===== config.mk =====
export PLATFORM = ihp-sg13g2
export DESIGN_NAME = regfile_wb_arbiter
export DESIGN_NICKNAME = d
export VERILOG_FILES = /design/src/rtl/regfile_wb_arbiter_pkg.sv /design/src/rtl/regfile_wb_arbiter_scoreboard.sv /design/src/rtl/regfile_wb_arbiter.sv
export SDC_FILE = /design/constraint.sdc
export NUM_CORES = 1
export LEC_CHECK = 0
export BUFFER_PORTS_ARGS = -buffer_cell sg13g2_buf_2
export CORE_UTILIZATION = 45
export DETAILED_ROUTE_END_ITERATION = 8
export PLACE_DENSITY_LB_ADDON = 0.2
export SLEW_MARGIN = 10
export SYNTH_ARGS = -nofsm -noshare
export SYNTH_HDL_FRONTEND = slang
export SYNTH_SLANG_ARGS = --single-unit

===== constraint.sdc =====
create_clock -name clk -period 1.05 [get_ports clk]
set_input_delay 0 -clock clk [delete_from_list [all_inputs] [get_ports clk]]
set_output_delay 0 -clock clk [all_outputs]
set_load 0.02 [all_outputs]

===== src/rtl/regfile_wb_arbiter_pkg.sv =====
// Shared register-file writeback constants for the arbiter and its scoreboard.
// Pure definitions: no logic, no latency.
// Defaults match a 32 x 32-bit register file with x0 hardwired to zero.
package regfile_wb_arbiter_pkg;

  localparam int RF_ADDR_W      = 5;
  localparam int RF_DATA_W      = 32;
  localparam int RF_ZERO        = 0;
  localparam int STARVE_MAX_DEF = 3;

  // True when an address names the hardwired-zero register.
  function automatic logic is_zero_reg(input logic [RF_ADDR_W-1:0] addr);
    return addr == RF_ADDR_W'(RF_ZERO);
  endfunction

endpackage


===== src/rtl/regfile_wb_arbiter_scoreboard.sv =====
// Pending-write scoreboard: one bit per register, set at issue, cleared at commit.
// Latency: set/clear visible one edge later; hazard lookup is combinational.
// No backpressure of its own; decode stalls on hazard.
module regfile_wb_arbiter_scoreboard
  import regfile_wb_arbiter_pkg::*;
#(
  parameter int ADDR_W = RF_ADDR_W
) (
  input  logic                 clk,
  input  logic                 rst_n,
  input  logic                 set_en,
  input  logic [ADDR_W-1:0]    set_addr,
  input  logic                 clr_en,
  input  logic [ADDR_W-1:0]    clr_addr,
  input  logic [ADDR_W-1:0]    rs1,
  input  logic [ADDR_W-1:0]    rs2,
  input  logic [ADDR_W-1:0]    rd,
  output logic                 hazard,
  output logic [2**ADDR_W-1:0] pending
);

  logic [2**ADDR_W-1:0] pending_nxt;

  // Next scoreboard: clear the committing register, then set the issuing one so a
  // same-edge set overrides the clear; x0 never becomes pending.
  always_comb begin
    pending_nxt = pending;
    if (clr_en) pending_nxt[clr_addr] = 1'b0;
    if (set_en) pending_nxt[set_addr] = 1'b1;
    pending_nxt[0] = 1'b0;
  end

  // Scoreboard register.
  always_ff @(posedge clk or negedge rst_n) begin
    if (!rst_n) pending <= '0;
    else        pending <= pending_nxt;
  end

  // RAW on either source or WAW on the destination; index 0 masked explicitly.
  always_comb begin
    hazard = (pending[rs1] & (rs1 != '0)) |
             (pending[rs2] & (rs2 != '0)) |
             (pending[rd]  & (rd  != '0));
  end

endmodule


===== src/rtl/regfile_wb_arbiter.sv =====
// Shares the register-file write port between ALU and load writeback, with a hazard scoreboard.
// Latency: one cycle from transfer to rf_wEn/rf_addrD/rf_dataD.
// Backpressure: MEM wins contention unless ALU has lost STARVE_MAX cycles in a row.
module regfile_wb_arbiter
  import regfile_wb_arbiter_pkg::*;
#(
  parameter int DATA_W     = RF_DATA_W,
  parameter int ADDR_W     = RF_ADDR_W,
  parameter int STARVE_MAX = STARVE_MAX_DEF
) (
  input  logic                 clk,
  input  logic                 rst_n,
  input  logic                 issue_valid,
  input  logic [ADDR_W-1:0]    issue_rd,
  input  logic [ADDR_W-1:0]    rs1_addr,
  input  logic [ADDR_W-1:0]    rs2_addr,
  output logic                 hazard,
  input  logic                 alu_valid,
  input  logic [ADDR_W-1:0]    alu_rd,
  input  logic [DATA_W-1:0]    alu_data,
  output logic                 alu_ready,
  input  logic                 mem_valid,
  input  logic [ADDR_W-1:0]    mem_rd,
  input  logic [DATA_W-1:0]    mem_data,
  output logic                 mem_ready,
  output logic                 rf_wEn,
  output logic [ADDR_W-1:0]    rf_addrD,
  output logic [DATA_W-1:0]    rf_dataD,
  output logic [2**ADDR_W-1:0] pending
);

  localparam int CNT_W = (STARVE_MAX < 1) ? 1 : $clog2(STARVE_MAX + 1);
  localparam logic [CNT_W-1:0] STARVE_LIM = CNT_W'(STARVE_MAX);

  logic [CNT_W-1:0]  starve_cnt;
  logic              force_alu;
  logic              alu_xfer;
  logic              mem_xfer;
  logic [ADDR_W-1:0] win_rd;
  logic [DATA_W-1:0] win_data;

  // Grants: MEM has priority, except when ALU has starved long enough. Each ready
  // looks only at the other source's valid, so at most one transfer per cycle.
  always_comb begin
    force_alu = (starve_cnt == STARVE_LIM);
    mem_ready = !force_alu | !alu_valid;
    alu_ready = !mem_valid | force_alu;
    alu_xfer  = alu_valid & alu_ready;
    mem_xfer  = mem_valid & mem_ready;
    win_rd    = alu_xfer ? alu_rd   : mem_rd;
    win_data  = alu_xfer ? alu_data : mem_data;
  end

  // Consecutive-loss counter for the ALU; saturates and resets on win or idle.
  always_ff @(posedge clk or negedge rst_n) begin
    if (!rst_n) begin
      starve_cnt <= '0;
    end else if (alu_valid && !alu_ready) begin
      if (starve_cnt != STARVE_LIM) starve_cnt <= starve_cnt + 1'b1;
    end else begin
      starve_cnt <= '0;
    end
  end

  // Registered write port; x0 writes are accepted upstream but dropped here.
  always_ff @(posedge clk or negedge rst_n) begin
    if (!rst_n) begin
      rf_wEn   <= 1'b0;
      rf_addrD <= '0;
      rf_dataD <= '0;
    end else if ((alu_xfer || mem_xfer) && (win_rd != '0)) begin
      rf_wEn   <= 1'b1;
      rf_addrD <= win_rd;
      rf_dataD <= win_data;
    end else begin
      rf_wEn   <= 1'b0;
    end
  end

  // Clear on the commit edge (rf_wEn high) so hazard still covers the in-flight cycle.
  regfile_wb_arbiter_scoreboard #(
    .ADDR_W (ADDR_W)
  ) u_scoreboard (
    .clk      (clk),
    .rst_n    (rst_n),
    .set_en   (issue_valid),
    .set_addr (issue_rd),
    .clr_en   (rf_wEn),
    .clr_addr (rf_addrD),
    .rs1      (rs1_addr),
    .rs2      (rs2_addr),
    .rd       (issue_rd),
    .hazard   (hazard),
    .pending  (pending)
  );

endmodule


===== ihp-sg13g2_excerpts/config.mk =====
# Some lines of ihp-sg13g2/config.mk
# A value set with ?= is a default, which the design's own settings replace.
export DONT_USE_CELLS += \
sg13g2_lgcp_1 \
sg13g2_sighold \
sg13g2_slgcp_1 \
sg13g2_dfrbp_2
export MIN_ROUTING_LAYER    ?= Metal2
export MAX_ROUTING_LAYER    ?= Metal5

===== ihp-sg13g2_excerpts/tech.lef =====
# Some lines of ihp-sg13g2/lef/sg13g2_tech.lef
LAYER Metal2
  TYPE ROUTING ;
  DIRECTION VERTICAL ;
  PITCH 0.48 ;
  WIDTH 0.20 ;
END Metal2
LAYER Metal3
  TYPE ROUTING ;
  DIRECTION HORIZONTAL ;
  PITCH 0.42 ;
  WIDTH 0.20 ;
END Metal3
LAYER Metal4
  TYPE ROUTING ;
  DIRECTION VERTICAL ;
  PITCH 0.48 ;
  WIDTH 0.20 ;
END Metal4
LAYER Metal5
  TYPE ROUTING ;
  DIRECTION HORIZONTAL ;
  PITCH 0.42 ;
  WIDTH 0.20 ;
END Metal5
# Some lines of ihp-sg13g2/lef/sg13g2_stdcell.lef
SITE CoreSite
  CLASS CORE ;
  SIZE 0.48 BY 3.78 ;
END CoreSite

===== ihp-sg13g2_excerpts/setRC.tcl =====
# Some lines of ihp-sg13g2/setRC.tcl
# Resistance in kohm and capacitance in pF, per um of wire. Final timing uses extracted values instead.
set_layer_rc -layer Metal2 -resistance 2.53519E-03 -capacitance 1.69121E-04
set_layer_rc -layer Metal3 -resistance 1.54329E-03 -capacitance 1.82832E-04
set_layer_rc -layer Metal4 -resistance 6.31424E-04 -capacitance 1.66454E-04
set_layer_rc -layer Metal5 -resistance 6.84051E-04 -capacitance 8.57431E-05
set_wire_rc -signal -resistance 2.07259E-03 -capacitance 1.73072E-04
set_wire_rc -clock -resistance 2.48603E-03 -capacitance 1.44812E-04

===== ihp-sg13g2_excerpts/cells.lib =====
/* Parts of the Liberty data used for synthesis and timing (excerpt, values as in the source). It
   holds, for a selection of cell families, the type with the most total area after synthesis. It
   also covers part of the worst setup path after synthesis. Delay tables are given for some arcs of
   that path, cut to the rows and columns near its slews and loads. Of an arc's conditions, only
   those that set its delay on the path are kept. Everything else is left out. */
/* ihp-sg13g2/lib/sg13g2_stdcell_typ_1p20V_25C.lib */
library (sg13g2_stdcell_typ_1p20V_25C) {
  delay_model : table_lookup;
  capacitive_load_unit (1,pf);
  leakage_power_unit : "1pW";
  time_unit : "1ns";
  voltage_unit : "1V";
  input_threshold_pct_fall : 50;
  input_threshold_pct_rise : 50;
  nom_temperature : 25;
  nom_voltage : 1.2;
  output_threshold_pct_fall : 50;
  output_threshold_pct_rise : 50;
  slew_lower_threshold_pct_fall : 20;
  slew_lower_threshold_pct_rise : 20;
  slew_upper_threshold_pct_fall : 80;
  slew_upper_threshold_pct_rise : 80;
  operating_conditions (sg13g2_stdcell_typ_1p20V_25C) {
    process : 1;
    temperature : 25;
    voltage : 1.2;
  }
  lu_table_template (TIMING_DELAY_7x7ds1) {
    variable_1 : input_net_transition;
    variable_2 : total_output_net_capacitance;
  }
  cell (sg13g2_buf_4) {
    area : 14.5152;
    pin (X) {
      direction : "output";
      function : "A";
      timing () {
        related_pin : "A";
        timing_sense : positive_unate;
        timing_type : combinational;
        cell_rise (TIMING_DELAY_7x7ds1) {
          index_1 ("0.0186, 0.0966");
          index_2 ("0.001, 0.0936");
          values ( \
            "0.0708627, 0.146472", \
            "0.112562, 0.189354" \
          );
        }
      }
    }
    pin (A) {
      direction : "input";
      capacitance : 0.00370215;
    }
  }
  cell (sg13g2_dfrbpq_1) {
    area : 48.9888;
    cell_leakage_power : 510.516;
    pin (Q) {
      direction : "output";
      function : "IQ";
      timing () {
        related_pin : "CLK";
        timing_sense : non_unate;
        timing_type : rising_edge;
        cell_rise (TIMING_DELAY_7x7ds1) {
          index_1 ("0.0186, 0.0966, 0.174");
          index_2 ("0.001, 0.0234");
          values ( \
            "0.156312, 0.221556", \
            "0.193883, 0.259702", \
            "0.219552, 0.28525" \
          );
        }
      }
    }
    pin (CLK) {
      direction : "input";
      capacitance : 0.00276968;
    }
    pin (D) {
      direction : "input";
      capacitance : 0.00141962;
    }
    pin (RESET_B) {
      direction : "input";
      capacitance : 0.00508666;
    }
    ff (IQ,IQN) {
      clear : "RESET_B'";
      clocked_on : "CLK";
      next_state : "D";
    }
  }
  cell (sg13g2_mux2_1) {
    area : 18.144;
    cell_leakage_power : 246.339;
    pin (X) {
      direction : "output";
      function : "(!S*A0)+(S*A1)";
      timing () {
        related_pin : "S";
        timing_sense : negative_unate;
        timing_type : combinational;
        when : "(A0 * !A1)";
        cell_fall (TIMING_DELAY_7x7ds1) {
          index_1 ("0.0186, 0.0966");
          index_2 ("0.001, 0.0234, 0.039");
          values ( \
            "0.138607, 0.204684, 0.240811", \
            "0.171992, 0.237997, 0.274246" \
          );
        }
      }
    }
    pin (A0) {
      direction : "input";
      capacitance : 0.00278055;
    }
    pin (A1) {
      direction : "input";
      capacitance : 0.00288461;
    }
    pin (S) {
      direction : "input";
      capacitance : 0.00505031;
    }
  }
  cell (sg13g2_nand2_2) {
    area : 10.8864;
    pin (Y) {
      direction : "output";
      function : "!(A*B)";
      timing () {
        related_pin : "A";
        timing_sense : negative_unate;
        timing_type : combinational;
        cell_fall (TIMING_DELAY_7x7ds1) {
          index_1 ("0.0186, 0.0966, 0.174");
          index_2 ("0.001, 0.0468, 0.078");
          values ( \
            "0.027759, 0.128487, 0.194985", \
            "0.0486642, 0.169885, 0.237191", \
            "0.0604594, 0.205843, 0.277278" \
          );
        }
      }
    }
    pin (A) {
      direction : "input";
      capacitance : 0.00559162;
    }
    pin (B) {
      direction : "input";
      capacitance : 0.00571313;
    }
  }
  cell (sg13g2_nand2b_1) {
    area : 9.072;
    cell_leakage_power : 128.618;
    pin (Y) {
      direction : "output";
      function : "!(!A_N*B)";
    }
    pin (A_N) {
      direction : "input";
      capacitance : 0.00224218;
    }
    pin (B) {
      direction : "input";
      capacitance : 0.00302537;
    }
  }
  cell (sg13g2_o21ai_1) {
    area : 9.072;
    cell_leakage_power : 126.64;
    pin (Y) {
      direction : "output";
      function : "!((A1+A2)*B1)";
    }
    pin (A1) {
      direction : "input";
      capacitance : 0.00337155;
    }
    pin (A2) {
      direction : "input";
      capacitance : 0.0033406;
    }
    pin (B1) {
      direction : "input";
      capacitance : 0.00320963;
    }
  }
}

Word-level counts from Yosys, hierarchy flattened
Index checks and enable logic that the tools add are counted.

Flip-flop bits (word level): 71. Bits of input ports: 94. Output and inout port bits: 73. Word-level logic and storage cells: 57.

Add/sub/neg operators: 1. Magnitude comparators: 6. Equality and inequality tests: 3. Muxes and demuxes: 17. Bitwise logic cells: 12. Reduce and logical (&&, ||, !) cells: 13.

Operators by type and width (number): $mux W32 (3); $and A32 B32 Y32 (1); $not A32 Y32 (1); $or A32 B32 Y32 (1); $lt A5 B6 Y1 const B (4); $reduce_bool A5 Y1 (4); $bmux W1 S5 (3); $demux W1 S5 (2); $ge A5 B1 Y1 const B (2); $mux W1 (6); $and A1 B1 Y1 (5); $mux W5 (1); $logic_and A1 B1 Y1 (4); $logic_not A1 Y1 (4); $mux W2 (2); $or A1 B1 Y1 (4); $add A2 B1 Y2 const B (1); $eq A2 B2 Y1 const B (1); $ne A2 B1 Y1 const B (1); $ne A2 B2 Y1 const B (1); $logic_or A1 B1 Y1 (1).

Longest topological paths before layout
Depth after elaboration: 9. Gate-level depth with buffers: 8. Mapped depth without buffers: 6.

By module
A second synthesis with hierarchy kept.

Cell total of the unflattened synthesis: 584. Area total of the unflattened synthesis: 9304.1 µm².

By module, submodules not included: regfile_wb_arbiter (instances 1, cells each 354, area each 5232.7 µm², seq. area each 1959.6 µm²); regfile_wb_arbiter_scoreboard (instances 1, cells each 230, area each 4071.4 µm², seq. area each 1518.7 µm²).

Least setup slack after synthesis
No wires, ideal clock.

Path type: register to register. Start point: reg starve_cnt[0]. End point: reg rf_addrD[1]. Arrival: 0.892 ns. Path slack: 0.036 ns. Cell stages (with the launch flop): 7. Path buffers: 2. Cells stage by stage: dfrbpq_1 nand2_2 a21oi_2 buf_4 buf_4 mux2_1 mux2_1.

Word-level cells in the longest chain between the ends: 6. Elaborated cells on any way between the ends: 10.

Ends and longest elaborated chain: start, declared (line regfile_wb_arbiter.sv:35) `logic [CNT_W-1:0] starve_cnt;`; start signal, assigned (line regfile_wb_arbiter.sv:59) `if (starve_cnt != STARVE_LIM) starve_cnt <= starve_cnt + 1'b1;`; $eq A2 B2 Y1 (*) (line regfile_wb_arbiter.sv:45) `force_alu = (starve_cnt == STARVE_LIM);`; $or A1 B1 Y1 / $logic_not A1 Y1 (equally long branches) (line regfile_wb_arbiter.sv:47, regfile_wb_arbiter.sv:46); $and A1 B1 Y1 / $or A1 B1 Y1 (equally long branches) (line regfile_wb_arbiter.sv:48, regfile_wb_arbiter.sv:46); $mux W5 / $and A1 B1 Y1 (equally long branches) (line regfile_wb_arbiter.sv:50, regfile_wb_arbiter.sv:49); $reduce_bool A5 Y1 / $logic_or A1 B1 Y1 (equally long branches) (line regfile_wb_arbiter.sv:71) `end else if ((alu_xfer || mem_xfer) && (win_rd != '0)) begin`; $logic_and A1 B1 Y1 (line regfile_wb_arbiter.sv:71); end signal, assigned (line regfile_wb_arbiter.sv:73) `rf_addrD <= win_rd;`; end, declared (line regfile_wb_arbiter.sv:27) `output logic [ADDR_W-1:0] rf_addrD,`.

Mark *: on every way between the ends. The rest lies on a longest branch, timed or not. A chain may end at the register's enable or synchronous reset.

Worst setup path in the final report
Start point: reg u_scoreboard.pending[3]. End point: out hazard.

Word-level cells in the longest chain between the ends: 5. Elaborated cells on any way between the ends: 11.

Ends and longest elaborated chain: start, declared (line regfile_wb_arbiter_scoreboard.sv:19) `output logic [2**ADDR_W-1:0] pending`; start signal, assigned (line regfile_wb_arbiter_scoreboard.sv:36) `else pending <= pending_nxt;`; $bmux W1 S5 (on tied branches) (line regfile_wb_arbiter_scoreboard.sv:41, regfile_wb_arbiter_scoreboard.sv:42); $mux W1 (on tied branches) (line regfile_wb_arbiter_scoreboard.sv:41, regfile_wb_arbiter_scoreboard.sv:42); $and A1 B1 Y1 (on tied branches) (line regfile_wb_arbiter_scoreboard.sv:41, regfile_wb_arbiter_scoreboard.sv:42); $or A1 B1 Y1 (line regfile_wb_arbiter_scoreboard.sv:41) `hazard = (pending[rs1] & (rs1 != '0)) |`; $or A1 B1 Y1 (*) (line regfile_wb_arbiter_scoreboard.sv:42) `(pending[rs2] & (rs2 != '0)) |`; end, declared (line regfile_wb_arbiter.sv:17) `output logic hazard,`.

Mark *: on every way between the ends. The rest lies on a longest branch, timed or not. The select of a mux whose other input is x is not followed.

Use of the excerpt's cells after synthesis
Instances and area: dfrbpq_1 (number 71, area of all instances 3478.2 µm²); mux2_1 (number 85, area of all instances 1542.2 µm²); o21ai_1 (number 83, area of all instances 753.0 µm²); nand2b_1 (number 28, area of all instances 254.0 µm²); buf_4 (number 8, area of all instances 116.1 µm²); nand2_2 (number 1, area of all instances 10.9 µm²); other types (23) (number 133, area of all instances 1621.7 µm²); total (number 409, area of all instances 7776.2 µm²).

Cell delays on the worst setup path before layout
No wires, ideal clock.

Path type: register to register. Launch clock arrival: 0.0000 ns.

Arc by arc: dfrbpq_1 (pins CLK->Q, transitions rise->rise, input transition 0.0000 ns, fanout 4, output load 0.0173 pF, cell delay 0.1946 ns, output arrival 0.1946 ns); nand2_2 (pins A->Y, transitions rise->fall, input transition 0.0796 ns, fanout 2, output load 0.0088 pF, cell delay 0.0641 ns, output arrival 0.2588 ns); a21oi_2 (pins A2->Y, transitions fall->rise, input transition 0.0491 ns, fanout 3, output load 0.0104 pF, cell delay 0.0900 ns, output arrival 0.3487 ns); buf_4 (pins A->X, transitions rise->rise, input transition 0.0710 ns, fanout 10, output load 0.0472 pF, cell delay 0.1370 ns, output arrival 0.4857 ns); buf_4 (pins A->X, transitions rise->rise, input transition 0.0644 ns, fanout 10, output load 0.0510 pF, cell delay 0.1365 ns, output arrival 0.6222 ns); mux2_1 (pins S->X, transitions rise->fall, input transition 0.0676 ns, fanout 1, output load 0.0028 pF, cell delay 0.1650 ns, output arrival 0.7872 ns); mux2_1 (pins A1->X, transitions fall->fall, input transition 0.0343 ns, fanout 1, output load 0.0014 pF, cell delay 0.1048 ns, output arrival 0.8921 ns).

Arrival: 0.8921 ns. Data required time: 0.9276 ns. Path slack: 0.0355 ns.

==> flow_metrics.py <==
metrics = {
    "run_status": {
        "run_status": "finished with violations",
        "violations": "max-fanout violations, negative setup slack",
    },
    "power": {
        "power_density_nw_per_um2": 860.2,
        "worst_ir_drop_vdd_v": 0.01111,
        "power_mw": 10.00,
        "p_leak_nw": 445.8,
    },
    "timing": {
        "worst_pin_slew_ns": 0.2531,
        "fin_skew_ns": 0.002560,
        "layout_setup_ws_ns": -0.2917,
        "final_critical_path_required_period_ns": 1.342,
        "fanout_violations": 1,
        "grt_setup_unrepaired": "yes",
        "timing.slew.headroom": 0.8990,
        "final_max_slew_viol_count": 0,
        "min_period_over_period": 1.278,
        "clock.fmax_mhz": 745.3,
        "timing.final.hold_violations": 0,
        "setup_viol": 37,
    },
    "routing": {
        "drtPass1Iterations": 4,
        "post_drt_wl_per_cell_um": 30.79,
        "routed_wirelength_um": 22360,
        "antenna_violating_nets_post_route": 0,
        "via_per_inst": 5.977,
        "dr.first_iter.drc_count": 286,
        "drc": 0,
        "routed-via-count": 4339,
    },
    "synth": {
        "yosys_warnings": 1,
        "synth_area_per_cell_um2": 19.01,
        "yosysSeqAreaShare": 0.4473,
        "yosys.cell_types.count": 29,
        "syn_inst": 409,
        "post_synth_instance_area_um2": 7777,
        "postSynthRegisterBits": 71,
        "synthesized_netlist_net_count": 503,
    },
    "layout": {
        "flow.area_growth_from_synthesis_pct": 49.56,
        "finish.net_count": 813,
        "num_antenna_cells": 0,
        "mostFrequentLayoutCell": "sg13g2_buf_2",
        "n_fill_cell": 734,
        "final_layout_size_suffix_gt1_frac": 0.3402,
        "mostFrequentLayoutCells": "sg13g2_buf_2, sg13g2_mux2_1, sg13g2_o21ai_1, sg13g2_dlygate4sd3_1, sg13g2_buf_1",
        "finalCoreUtilization": 0.6906,
    },
    "setup_path": {
        "critical_path.startpoint_type": "register",
        "timing.critical_path.required_ns": 1.05,
        "cp_data_arrival_time_ns": 1.34,
        "path_class": "register to output pin",
        "setup.worst_path.end_class": "output pin",
        "path_max_fanout": 4,
    },
    "place": {
        "place.detailed.hpwl_um": 15410,
        "gp_routability_congestion": 0.5721,
        "port_buffers": 165,
    },
    "global_routing": {
        "antenna_found_initial": 0,
        "first_global_vias": 4388,
        "globalRouteTotalUtil": 0.1076,
        "grt-ovfl-total": 0,
        "pin_count_of_the_biggest_net_entering_global_routing": 17,
        "first_pass_grt_wire_length_um": 33240,
    },
    "flow_run": {
        "drv_cap": 0,
    },
    "floorplanning": {
        "die-area_um2": 27710,
        "floorplan.initialDensity": 0.4618,
        "core.rowCount": 34,
        "fp.dieW_um": 166.5,
        "i_o_pins": 167,
        "dieHeight_um": 166.5,
        "tap_cells": 0,
        "core-area_um2": 16840,
    },
    "clocking": {
        "cts.reportedPaths.clkPinSlew_ns": 0.03,
        "clkLatencyLatePin_ns": 0.33,
        "clock_sinks": 71,
        "cts_buffers": 17,
        "max-clock-path-buffers": 2,
        "cts_tree": "built",
        "cts_max_level": 4,
        "cts_root_buffer": "sg13g2_buf_4",
    },
    "hold_path": {
        "min_path_type": "input pin to register",
    },
}
cell type report:
cell class                      instances  area (µm²)  share of cell area
Clock buffer                           17       391.9             0.03370
Clock inverter                          9       48.99            0.004212
Inverter                                6       32.66            0.002808
Multi-Input combinational cell        294        3765              0.3237
Sequential cell                        71        3520              0.3027
Tie cell                                1       7.258           0.0006240
Timing Repair Buffer                  328        3865              0.3323
cells in the mapped netlist:
cell type,number,area [µm²]
sg13g2_a21oi_1,8,72.58
sg13g2_a21oi_2,1,14.52
sg13g2_a221oi_1,1,14.52
sg13g2_a22oi_1,9,97.64
sg13g2_and2_1,1,9.072
sg13g2_buf_1,11,79.83
sg13g2_buf_2,8,72.58
sg13g2_buf_4,8,116.1
sg13g2_buf_8,10,235.9
sg13g2_dfrbpq_1,71,3478
sg13g2_inv_1,6,32.66
sg13g2_mux2_1,85,1542
sg13g2_mux4_1,9,342.9
sg13g2_nand2_1,10,72.58
sg13g2_nand2_2,1,10.89
sg13g2_nand2b_1,28,254.0
sg13g2_nand2b_2,1,14.52
sg13g2_nand3_1,10,90.72
sg13g2_nand3b_1,8,101.6
sg13g2_nand4_1,6,65.32
sg13g2_nor2_1,10,72.58
sg13g2_nor2_2,1,10.89
sg13g2_nor2b_1,16,145.2
sg13g2_nor4_1,2,21.77
sg13g2_o21ai_1,83,753.0
sg13g2_or2_1,2,18.14
sg13g2_or4_1,1,14.52
sg13g2_tielo,1,7.258
sg13g2_xnor2_1,1,14.52
per-layer routing:
metal | vias up | part of all wire | global-route usage | wire (µm)
Metal5 | - | 0.00067 | 0 | 15
Metal4 | 2 | 0.042 | 0.003274 | 934
Metal2 | 2029 | 0.57 | 0.2953 | 12680
Metal3 | 140 | 0.39 | 0.1501 | 8726
Metal1 | 2168 | - | - | -
state kept, by name (all words and copies together) (netlist names):
register	flops
rf_addrD	5
rf_dataD	32
rf_wEn	1
starve_cnt	2
u_scoreboard.pending	31
cell families after synthesis:
| group | synth area share |
|---|---|
| other | 0.0009333 |
| AND/OR/NAND/NOR | 0.1160 |
| AO/OA/AOI/OAI | 0.1225 |
| flip-flops | 0.4473 |
| XOR/XNOR | 0.001867 |
| buffers and inverters | 0.06907 |
| multiplexers | 0.2424 |
through the flow:
step	hold slack [ns]	cell area (µm²)	setup slack, ns	TNS [ns]	instances
after global routing	0.02867	11630	-0.3955	-4.163	726
after global placement	0.1889	9471	-0.02810	-0.2538	608
after CTS	0.01236	11460	-0.2910	-1.067	724
after floorplan	0.06774	7777	0.03554	0	409
after detailed placement	0.1964	9471	-0.05448	-0.8678	608
final	0.03217	11630	-0.2917	-1.960	726
power breakdown:
part           internal (mW)  total (mW)  switching, mW
combinational           1.55        2.97           1.42
sequential              4.58        5.11          0.531
clock                   1.17        1.92          0.752
final timing paths:
check / from / end / slack, ns / depth (start not counted)
worst max-delay path: u_scoreboard.pending[3] / hazard / -0.29 / 7
worst min-delay path: issue_rd[3] / u_scoreboard.pending[11] / 0.03 / 4
worst max register to register: starve_cnt[1] / rf_dataD[13] / -0.08 / 8
worst min register to register: rf_dataD[17] / rf_dataD[17] / 0.32 / 1
max in group asynchronous: rst_n / u_scoreboard.pending[13] / 0.36 / 4
min in group asynchronous: rst_n / rf_dataD[7] / 0.29 / 2
worst max-delay path, cell delays in order, from the launching register on:
cell             delay (ns)
sg13g2_dfrbpq_2        0.20
sg13g2_mux2_1          0.12
sg13g2_a22oi_1         0.09
sg13g2_o21ai_1         0.12
sg13g2_a21oi_2         0.10
sg13g2_nand3_1         0.08
sg13g2_or4_1           0.23
sg13g2_buf_8           0.09
timing repair:
item	4_1_cts	5_1_grt
hold buffers	78	0
setup buffers	12	4
resized for setup	32	22
setup endpoints to repair	36	39
pin swaps	10	7
hold endpoints to repair	44	0
Note: power is estimated with default switching activity, not from simulation.
